===== src/rtl/pacemaker_io_pkg.sv =====
// Shared constants for the pacemaker I/O front end: clock rate, key timing
// defaults and the role assigned to each key channel.
package pacemaker_io_pkg;

  localparam int N_KEYS_DEFAULT = 3;
  localparam int CLK_HZ         = 50_000_000;

  // 10 ms debounce and 50 ms minimum visible press at the system clock
  localparam int DEBOUNCE_CYCLES_DEFAULT = CLK_HZ / 100;
  localparam int STRETCH_CYCLES_DEFAULT  = CLK_HZ / 20;

  // Key channel roles: atrial sense, ventricular sense, auxiliary
  localparam int KEY_AS  = 0;
  localparam int KEY_VS  = 1;
  localparam int KEY_AUX = 2;

endpackage : pacemaker_io_pkg


===== src/rtl/key_event_conditioner_if.sv =====
// Key bundle between the raw button pins / firmware PIO side and the
// conditioner. The master drives pins and clear strobes; the slave (the
// conditioner) returns the conditioned key views.
interface key_event_conditioner_if #(
  parameter int N_KEYS = 3
);

  logic [N_KEYS-1:0] key_raw;
  logic [N_KEYS-1:0] clr_overrun;
  logic [N_KEYS-1:0] keys_export;
  logic [N_KEYS-1:0] key_level;
  logic [N_KEYS-1:0] key_press_pulse;
  logic [N_KEYS-1:0] overrun;

  modport master (
    output key_raw,
    output clr_overrun,
    input  keys_export,
    input  key_level,
    input  key_press_pulse,
    input  overrun
  );

  modport slave (
    input  key_raw,
    input  clr_overrun,
    output keys_export,
    output key_level,
    output key_press_pulse,
    output overrun
  );

endinterface : key_event_conditioner_if


===== src/rtl/key_channel.sv =====
// One key channel: 2-FF synchroniser, polarity normalisation, debounce,
// press-edge detection, minimum-width stretch and sticky overrun flag.
module key_channel #(
  parameter int DEBOUNCE_CYCLES = 4,
  parameter int STRETCH_CYCLES  = 8,
  parameter bit KEY_ACTIVE_LOW  = 1'b1
) (
  input  logic clk,
  input  logic rst,
  input  logic key_raw,
  input  logic clr_overrun,
  output logic keys_export,
  output logic key_level,
  output logic key_press_pulse,
  output logic overrun
);

  localparam int DW = $clog2(DEBOUNCE_CYCLES + 1);
  localparam int SW = $clog2(STRETCH_CYCLES + 1);

  localparam logic          IDLE_PIN = KEY_ACTIVE_LOW ? 1'b1 : 1'b0;
  localparam logic [DW-1:0] D_LAST   = DW'(DEBOUNCE_CYCLES - 1);
  localparam logic [SW-1:0] S_LOAD   = SW'(STRETCH_CYCLES);

  logic          sync_p0;
  logic          sync_p1;
  logic          s;
  logic [DW-1:0] dcnt;
  logic          level_d;
  logic [SW-1:0] scnt;
  logic          stretch_active;

  // Stage p0/p1: bring the asynchronous pin into the clock domain
  always_ff @(posedge clk or posedge rst) begin
    if (rst) begin
      sync_p0 <= IDLE_PIN;
      sync_p1 <= IDLE_PIN;
    end else begin
      sync_p0 <= key_raw;
      sync_p1 <= sync_p0;
    end
  end

  assign s = KEY_ACTIVE_LOW ? ~sync_p1 : sync_p1;

  // Accept a new level only after it has differed for DEBOUNCE_CYCLES samples
  always_ff @(posedge clk or posedge rst) begin
    if (rst) begin
      dcnt      <= '0;
      key_level <= 1'b0;
    end else if (s == key_level) begin
      dcnt <= '0;
    end else if (dcnt == D_LAST) begin
      key_level <= s;
      dcnt      <= '0;
    end else begin
      dcnt <= dcnt + 1'b1;
    end
  end

  // One-cycle pulse on each accepted press; releases are ignored
  always_ff @(posedge clk or posedge rst) begin
    if (rst) begin
      level_d         <= 1'b0;
      key_press_pulse <= 1'b0;
    end else begin
      level_d         <= key_level;
      key_press_pulse <= key_level & ~level_d;
    end
  end

  assign stretch_active = (scnt != '0);

  // Reload the stretch window on a press, otherwise count it down to zero
  always_ff @(posedge clk or posedge rst) begin
    if (rst) begin
      scnt <= '0;
    end else if (key_press_pulse) begin
      scnt <= S_LOAD;
    end else if (stretch_active) begin
      scnt <= scnt - 1'b1;
    end
  end

  // Firmware-visible key: held while pressed or while the window runs
  always_ff @(posedge clk or posedge rst) begin
    if (rst) begin
      keys_export <= 1'b0;
    end else begin
      keys_export <= key_level | stretch_active;
    end
  end

  // Sticky flag for a press that lands inside a running window; set beats clear
  always_ff @(posedge clk or posedge rst) begin
    if (rst) begin
      overrun <= 1'b0;
    end else if (key_press_pulse && stretch_active) begin
      overrun <= 1'b1;
    end else if (clr_overrun) begin
      overrun <= 1'b0;
    end
  end

endmodule : key_channel


===== src/rtl/key_event_conditioner.sv =====
// Conditions the DE2 push-buttons feeding the Nios keys PIO: synchronised,
// debounced, stretched key levels plus per-key press pulses and overrun flags.
module key_event_conditioner
  import pacemaker_io_pkg::*;
#(
  parameter int N_KEYS          = N_KEYS_DEFAULT,
  parameter int DEBOUNCE_CYCLES = DEBOUNCE_CYCLES_DEFAULT,
  parameter int STRETCH_CYCLES  = STRETCH_CYCLES_DEFAULT,
  parameter bit KEY_ACTIVE_LOW  = 1'b1
) (
  input  logic                    clk_clk,
  input  logic                    reset_reset,
  key_event_conditioner_if.slave  bus
);

  if (N_KEYS < 1) begin : g_bad_n_keys
    $error("key_event_conditioner: N_KEYS must be >= 1");
  end
  if (DEBOUNCE_CYCLES < 1) begin : g_bad_debounce
    $error("key_event_conditioner: DEBOUNCE_CYCLES must be >= 1");
  end
  if (STRETCH_CYCLES < 1) begin : g_bad_stretch
    $error("key_event_conditioner: STRETCH_CYCLES must be >= 1");
  end

  logic [N_KEYS-1:0] export_v;
  logic [N_KEYS-1:0] level_v;
  logic [N_KEYS-1:0] pulse_v;
  logic [N_KEYS-1:0] overrun_v;

  for (genvar i = 0; i < N_KEYS; i++) begin : g_ch
    key_channel #(
      .DEBOUNCE_CYCLES (DEBOUNCE_CYCLES),
      .STRETCH_CYCLES  (STRETCH_CYCLES),
      .KEY_ACTIVE_LOW  (KEY_ACTIVE_LOW)
    ) u_ch (
      .clk             (clk_clk),
      .rst             (reset_reset),
      .key_raw         (bus.key_raw[i]),
      .clr_overrun     (bus.clr_overrun[i]),
      .keys_export     (export_v[i]),
      .key_level       (level_v[i]),
      .key_press_pulse (pulse_v[i]),
      .overrun         (overrun_v[i])
    );
  end

  assign bus.keys_export     = export_v;
  assign bus.key_level       = level_v;
  assign bus.key_press_pulse = pulse_v;
  assign bus.overrun         = overrun_v;

endmodule : key_event_conditioner


===== src/flat_wrapper.sv =====
// flat-port wrapper written by rule: the top's interface ports become plain ports
module key_event_conditioner_flat import pacemaker_io_pkg::*;
#(
  parameter int N_KEYS          = N_KEYS_DEFAULT,
  parameter int DEBOUNCE_CYCLES = DEBOUNCE_CYCLES_DEFAULT,
  parameter int STRETCH_CYCLES  = STRETCH_CYCLES_DEFAULT,
  parameter bit KEY_ACTIVE_LOW  = 1'b1
)
  (clk_clk, reset_reset, bus_key_raw, bus_clr_overrun, bus_keys_export, bus_key_level, bus_key_press_pulse, bus_overrun);
  key_event_conditioner_if #(.N_KEYS(N_KEYS)) bus_i ();
  input  logic clk_clk;
  input  logic reset_reset;
  input wire logic [$bits(bus_i.key_raw)-1:0] bus_key_raw;
  input wire logic [$bits(bus_i.clr_overrun)-1:0] bus_clr_overrun;
  output wire logic [$bits(bus_i.keys_export)-1:0] bus_keys_export;
  output wire logic [$bits(bus_i.key_level)-1:0] bus_key_level;
  output wire logic [$bits(bus_i.key_press_pulse)-1:0] bus_key_press_pulse;
  output wire logic [$bits(bus_i.overrun)-1:0] bus_overrun;
  assign bus_i.key_raw = bus_key_raw;
  assign bus_i.clr_overrun = bus_clr_overrun;
  assign bus_keys_export = bus_i.keys_export;
  assign bus_key_level = bus_i.key_level;
  assign bus_key_press_pulse = bus_i.key_press_pulse;
  assign bus_overrun = bus_i.overrun;
  key_event_conditioner #(.N_KEYS(N_KEYS), .DEBOUNCE_CYCLES(DEBOUNCE_CYCLES), .STRETCH_CYCLES(STRETCH_CYCLES), .KEY_ACTIVE_LOW(KEY_ACTIVE_LOW)) u_core (.clk_clk(clk_clk), .reset_reset(reset_reset), .bus(bus_i));
endmodule

===== config.mk =====
export PLATFORM = ihp-sg13g2
export DESIGN_NAME = key_event_conditioner_flat
export DESIGN_NICKNAME = d
export VERILOG_FILES = /design/src/rtl/pacemaker_io_pkg.sv /design/src/rtl/key_event_conditioner_if.sv /design/src/rtl/key_channel.sv /design/src/rtl/key_event_conditioner.sv /design/src/flat_wrapper.sv
export SDC_FILE = /design/constraint.sdc
export NUM_CORES = 1
export LEC_CHECK = 0
export BUFFER_PORTS_ARGS = -buffer_cell sg13g2_buf_2
export CORE_UTILIZATION = 40
export CTS_CLUSTER_SIZE = 8
export DETAILED_ROUTE_END_ITERATION = 10
export SYNTH_ARGS = -nofsm -noshare
export SYNTH_HDL_FRONTEND = slang
export SYNTH_SLANG_ARGS = --single-unit
export TNS_END_PERCENT = 10

===== constraint.sdc =====
create_clock -name clk_clk -period 3.9 [get_ports clk_clk]
set_clock_uncertainty 0.2 [all_clocks]
set_input_delay 0.585 -clock clk_clk [delete_from_list [all_inputs] [get_ports clk_clk]]
set_output_delay 0.585 -clock clk_clk [all_outputs]
set_load 0.05 [all_outputs]

==> impl_metrics.yaml <==
status:
  status: "finished with violations"
  failed_checks: "fanout limit"
cts:
  htree_levels: 5
  clock-root-buffer: "buf_8"
  clk_latency_ns: 0.37
  cts_tree: "built"
  postCtsSetupBuffers: 0
  clockBufferDepth: 3
  cts-buffers-inserted: 49
  holdBufCountCts: 3
  cts_sinks: 144
  clk_pin_slew_ns: 0.03
  cts_resized: 0
sta:
  worstMarginPinSlew_ns: 0.388
  rsz0062_at_grt: "no"
  setup-tns-final_ns: 0
  finalSetupViolCount: 0
  slew_headroom: 0.845
  slew_viol_final: 0
  layout_setup_ws_ns: 2.00
  fin_crit_sh: 0.486
  hold_ws_ns: 0.0221
  fmax_mhz: 527
  fin_crit_ns: 1.90
  hold_viol: 0
  drv_fanout: 1
worst_setup_path:
  worstRegToRegCells: 6
  max_stage_delay_ns: 0.40
  crit_required_ns: 3.94
  cp.buffers_inverters: 1
  crit_top_cell: "nor4_2"
  worst-endpoint-arrival_ns: 1.94
  cp.depth: 6
  cp_cell_sequence: "nor4_2, nand3_1, nor4_2, buf_1, nor3_1, mux2_1"
  end_kind: "flip-flop"
  worstSetupPathType: "reg -> reg"
  critical-path-top-delay-family: "simple AND/OR/NAND/NOR gates"
  crit_start: "u_core.g_ch[1].u_ch.scnt[3]"
  startpoint_type: "flip-flop"
  r2r-start: "u_core.g_ch[1].u_ch.scnt[3]"
  cp_max_fo: 8
  cpMaxStageDelayCell: "nor4_2"
floorplanning:
  start_util: 0.409
  die_w_um: 212
  dieArea_um2: 45000
  rows: 46
  io_pins: 20
  tap_cells: 0
  core_area_um2: 30700
  die_y_um: 212
pwr:
  sw_frac_of_total: 0.145
  p_sw_w: 0.000550
  sequentialPowerShare: 0.530
  power_frac_comb: 0.011
  ir_drop_v: 0.00449
  p_clk_frac: 0.459
  internal-power_w: 0.00325
  p_per_area_nw_per_um2: 267
  power.total_w: 0.00380
  p_leak_nw: 1130
yosys:
  synth.area.top_cells: "dfrbpq_1 56%, nor2_1 5.0%, xnor2_1 4.4%"
  synth_top_area_frac: 0.562
  synth_nets: 689
  netlist_instances: 681
  synth_top_area_cell: "dfrbpq_1"
  yosysSeqAreaShare: 0.562
  yosys_register_bits: 144
  synth_cell_type_count: 32
  yosysWarnings: 1
  syn_avg_cell_area_um2: 18.4
  synth_area_um2: 12600
global_route:
  grt_first_pass_wirelength_mm: 29.5
  antenna_found_initial: 0
  track_usage: 0.0535
  grt_start_max_net_pins: 17
  overflow: 0
  grt_pass1_vias: 5052
route:
  drt_iter0_drc: 193
  wl_mm: 17.2
  drt_pass1_iterations: 4
  via_per_inst: 6.32
  wire_per_inst_um: 22.7
  ant_nets: 0
  post-route-drc-count: 0
  via_count: 4796
final_layout:
  fillCellCount: 1753
  syn_to_final_growth_pct: 13.2
  multiInputGateArea_um2: 4920
  layout-drive-gt1-share: 0.117
  nets: 753
  seq_area_um2: 7050
  diodes: 0
worst_hold_path:
  worstHoldPathType: "reg -> reg"
  hold_start: "u_core.g_ch[0].u_ch.level_d"
  hold_depth: 1
run:
  maxCapViolCount: 0
place:
  finalWeightedCongestion: 0.474
  pre_cts_slack_ns: 1.77
  hpwl_mm: 12.0
  port-buffer-count: 19
[power groups by stage]
stage / sequential (W) / combinational, W / clock, W
4_1_cts: 0.00202 / 0.0000424 / 0.00177
2_1_floorplan: 0.00204 / 0.0000273 / 0
6_report: 0.00202 / 0.0000411 / 0.00174
3_5_place_dp: 0.00203 / 0.0000405 / 0
3_3_place_gp: 0.00203 / 0.0000387 / 0
5_1_grt: 0.00202 / 0.0000468 / 0.00184
[Yosys cell counts]
cell type,n
buf_2,8
nand2b_1,16
nor3_1,15
buf_1,30
inv_1,28
or2_1,20
nand4_1,15
nor2_1,87
a21oi_1,24
nor2b_1,9
mux2_1,7
nor4_2,15
o21ai_1,42
nand3b_1,4
nor4_1,19
a22oi_1,2
xnor2_1,38
or3_1,13
nor2_2,1
and3_1,4
nand2_2,1
buf_8,2
or4_1,16
a21o_1,2
buf_4,6
and4_1,6
nand3_1,32
and2_1,4
xor2_1,34
nand2_1,33
dfrbpq_1,144
a21oi_2,4
[layer usage]
layer / wire length (µm) / track usage / vias to the layer above
Metal3: 7360 / 0.0842 / 50
Metal2: 9690 / 0.135 / 2181
Metal5: 0 / 0 / -
Metal1: - / - / 2565
Metal4: 182 / 0 / 0
[metrics by stage]
stage	utilization	cells	area, µm²
4_1_cts	0.463	759	14200
3_3_place_gp	0.409	691	12600
5_1_grt	0.463	759	14200
3_5_place_dp	0.409	691	12600
2_1_floorplan	-	681	12600
6_report	0.463	759	14200
[layout by cell type (no fill, tap or decap)]
master	Yosys	routed
nor4_2	15	15
nor3_1	15	15
nand2_1	33	33
or4_1	16	16
or2_1	20	20
inv_1	28	44
nand2_2	1	1
dfrbpq_1	144	144
and2_1	4	4
nor4_1	19	19
dlygate4sd3_1	0	3
a21oi_2	4	4
xnor2_1	38	38
nor2_2	1	1
nand2b_1	16	16
o21ai_1	42	42
xor2_1	34	34
nand4_1	15	15
nor2_1	87	87
mux2_1	7	7
buf_8	2	33
a21oi_1	24	24
and4_1	6	6
buf_1	30	37
buf_16	0	16
nand3b_1	4	4
nand3_1	32	32
nor2b_1	9	9
or3_1	13	13
a21o_1	2	2
a22oi_1	2	2
buf_2	8	19
and3_1	4	4
[kinds of logic (layout without fill, tap and decap cells)]
group,Yosys count,count (layout),synth area share
and+or+nand+nor,310,310,0.243
xor gates and xnor gates,72,72,0.0832
muxes,7,7,0.0101
buffers and inverters,74,152,0.0460
DFF,144,144,0.562
AOI/OAI and AO/OA,74,74,0.0561
[sequential cells by signal (all words and copies together), names as in the netlist]
register and flops:
u_core.g_ch.u_ch.dcnt 57, u_core.g_ch.u_ch.key_level 3, u_core.g_ch.u_ch.key_press_pulse 3, u_core.g_ch.u_ch.keys_export 3, u_core.g_ch.u_ch.level_d 3, u_core.g_ch.u_ch.overrun 3
u_core.g_ch.u_ch.scnt 66, u_core.g_ch.u_ch.sync_p0 3, u_core.g_ch.u_ch.sync_p1 3
[cell type report]
type | count | share of cell area
sequential | 144 | 0.496
multi-input combinational | 463 | 0.346
clock buffer | 49 | 0.106
timing repair buffer | 59 | 0.0345
inverter | 28 | 0.0107
clock inverter | 16 | 0.00613
[final timing paths]
kind	end	slack (ns)
max	u_core.g_ch[1].u_ch.scnt[4]	2.00
min	u_core.g_ch[0].u_ch.key_press_pulse	0.02
max in group asynchronous	u_core.g_ch[0].u_ch.scnt[16]	2.20
min reg2reg	u_core.g_ch[0].u_ch.key_press_pulse	0.02
min in group asynchronous	u_core.g_ch[1].u_ch.dcnt[11]	0.51
max reg2reg	u_core.g_ch[1].u_ch.scnt[4]	2.00
(Power assumes the default switching activity.)
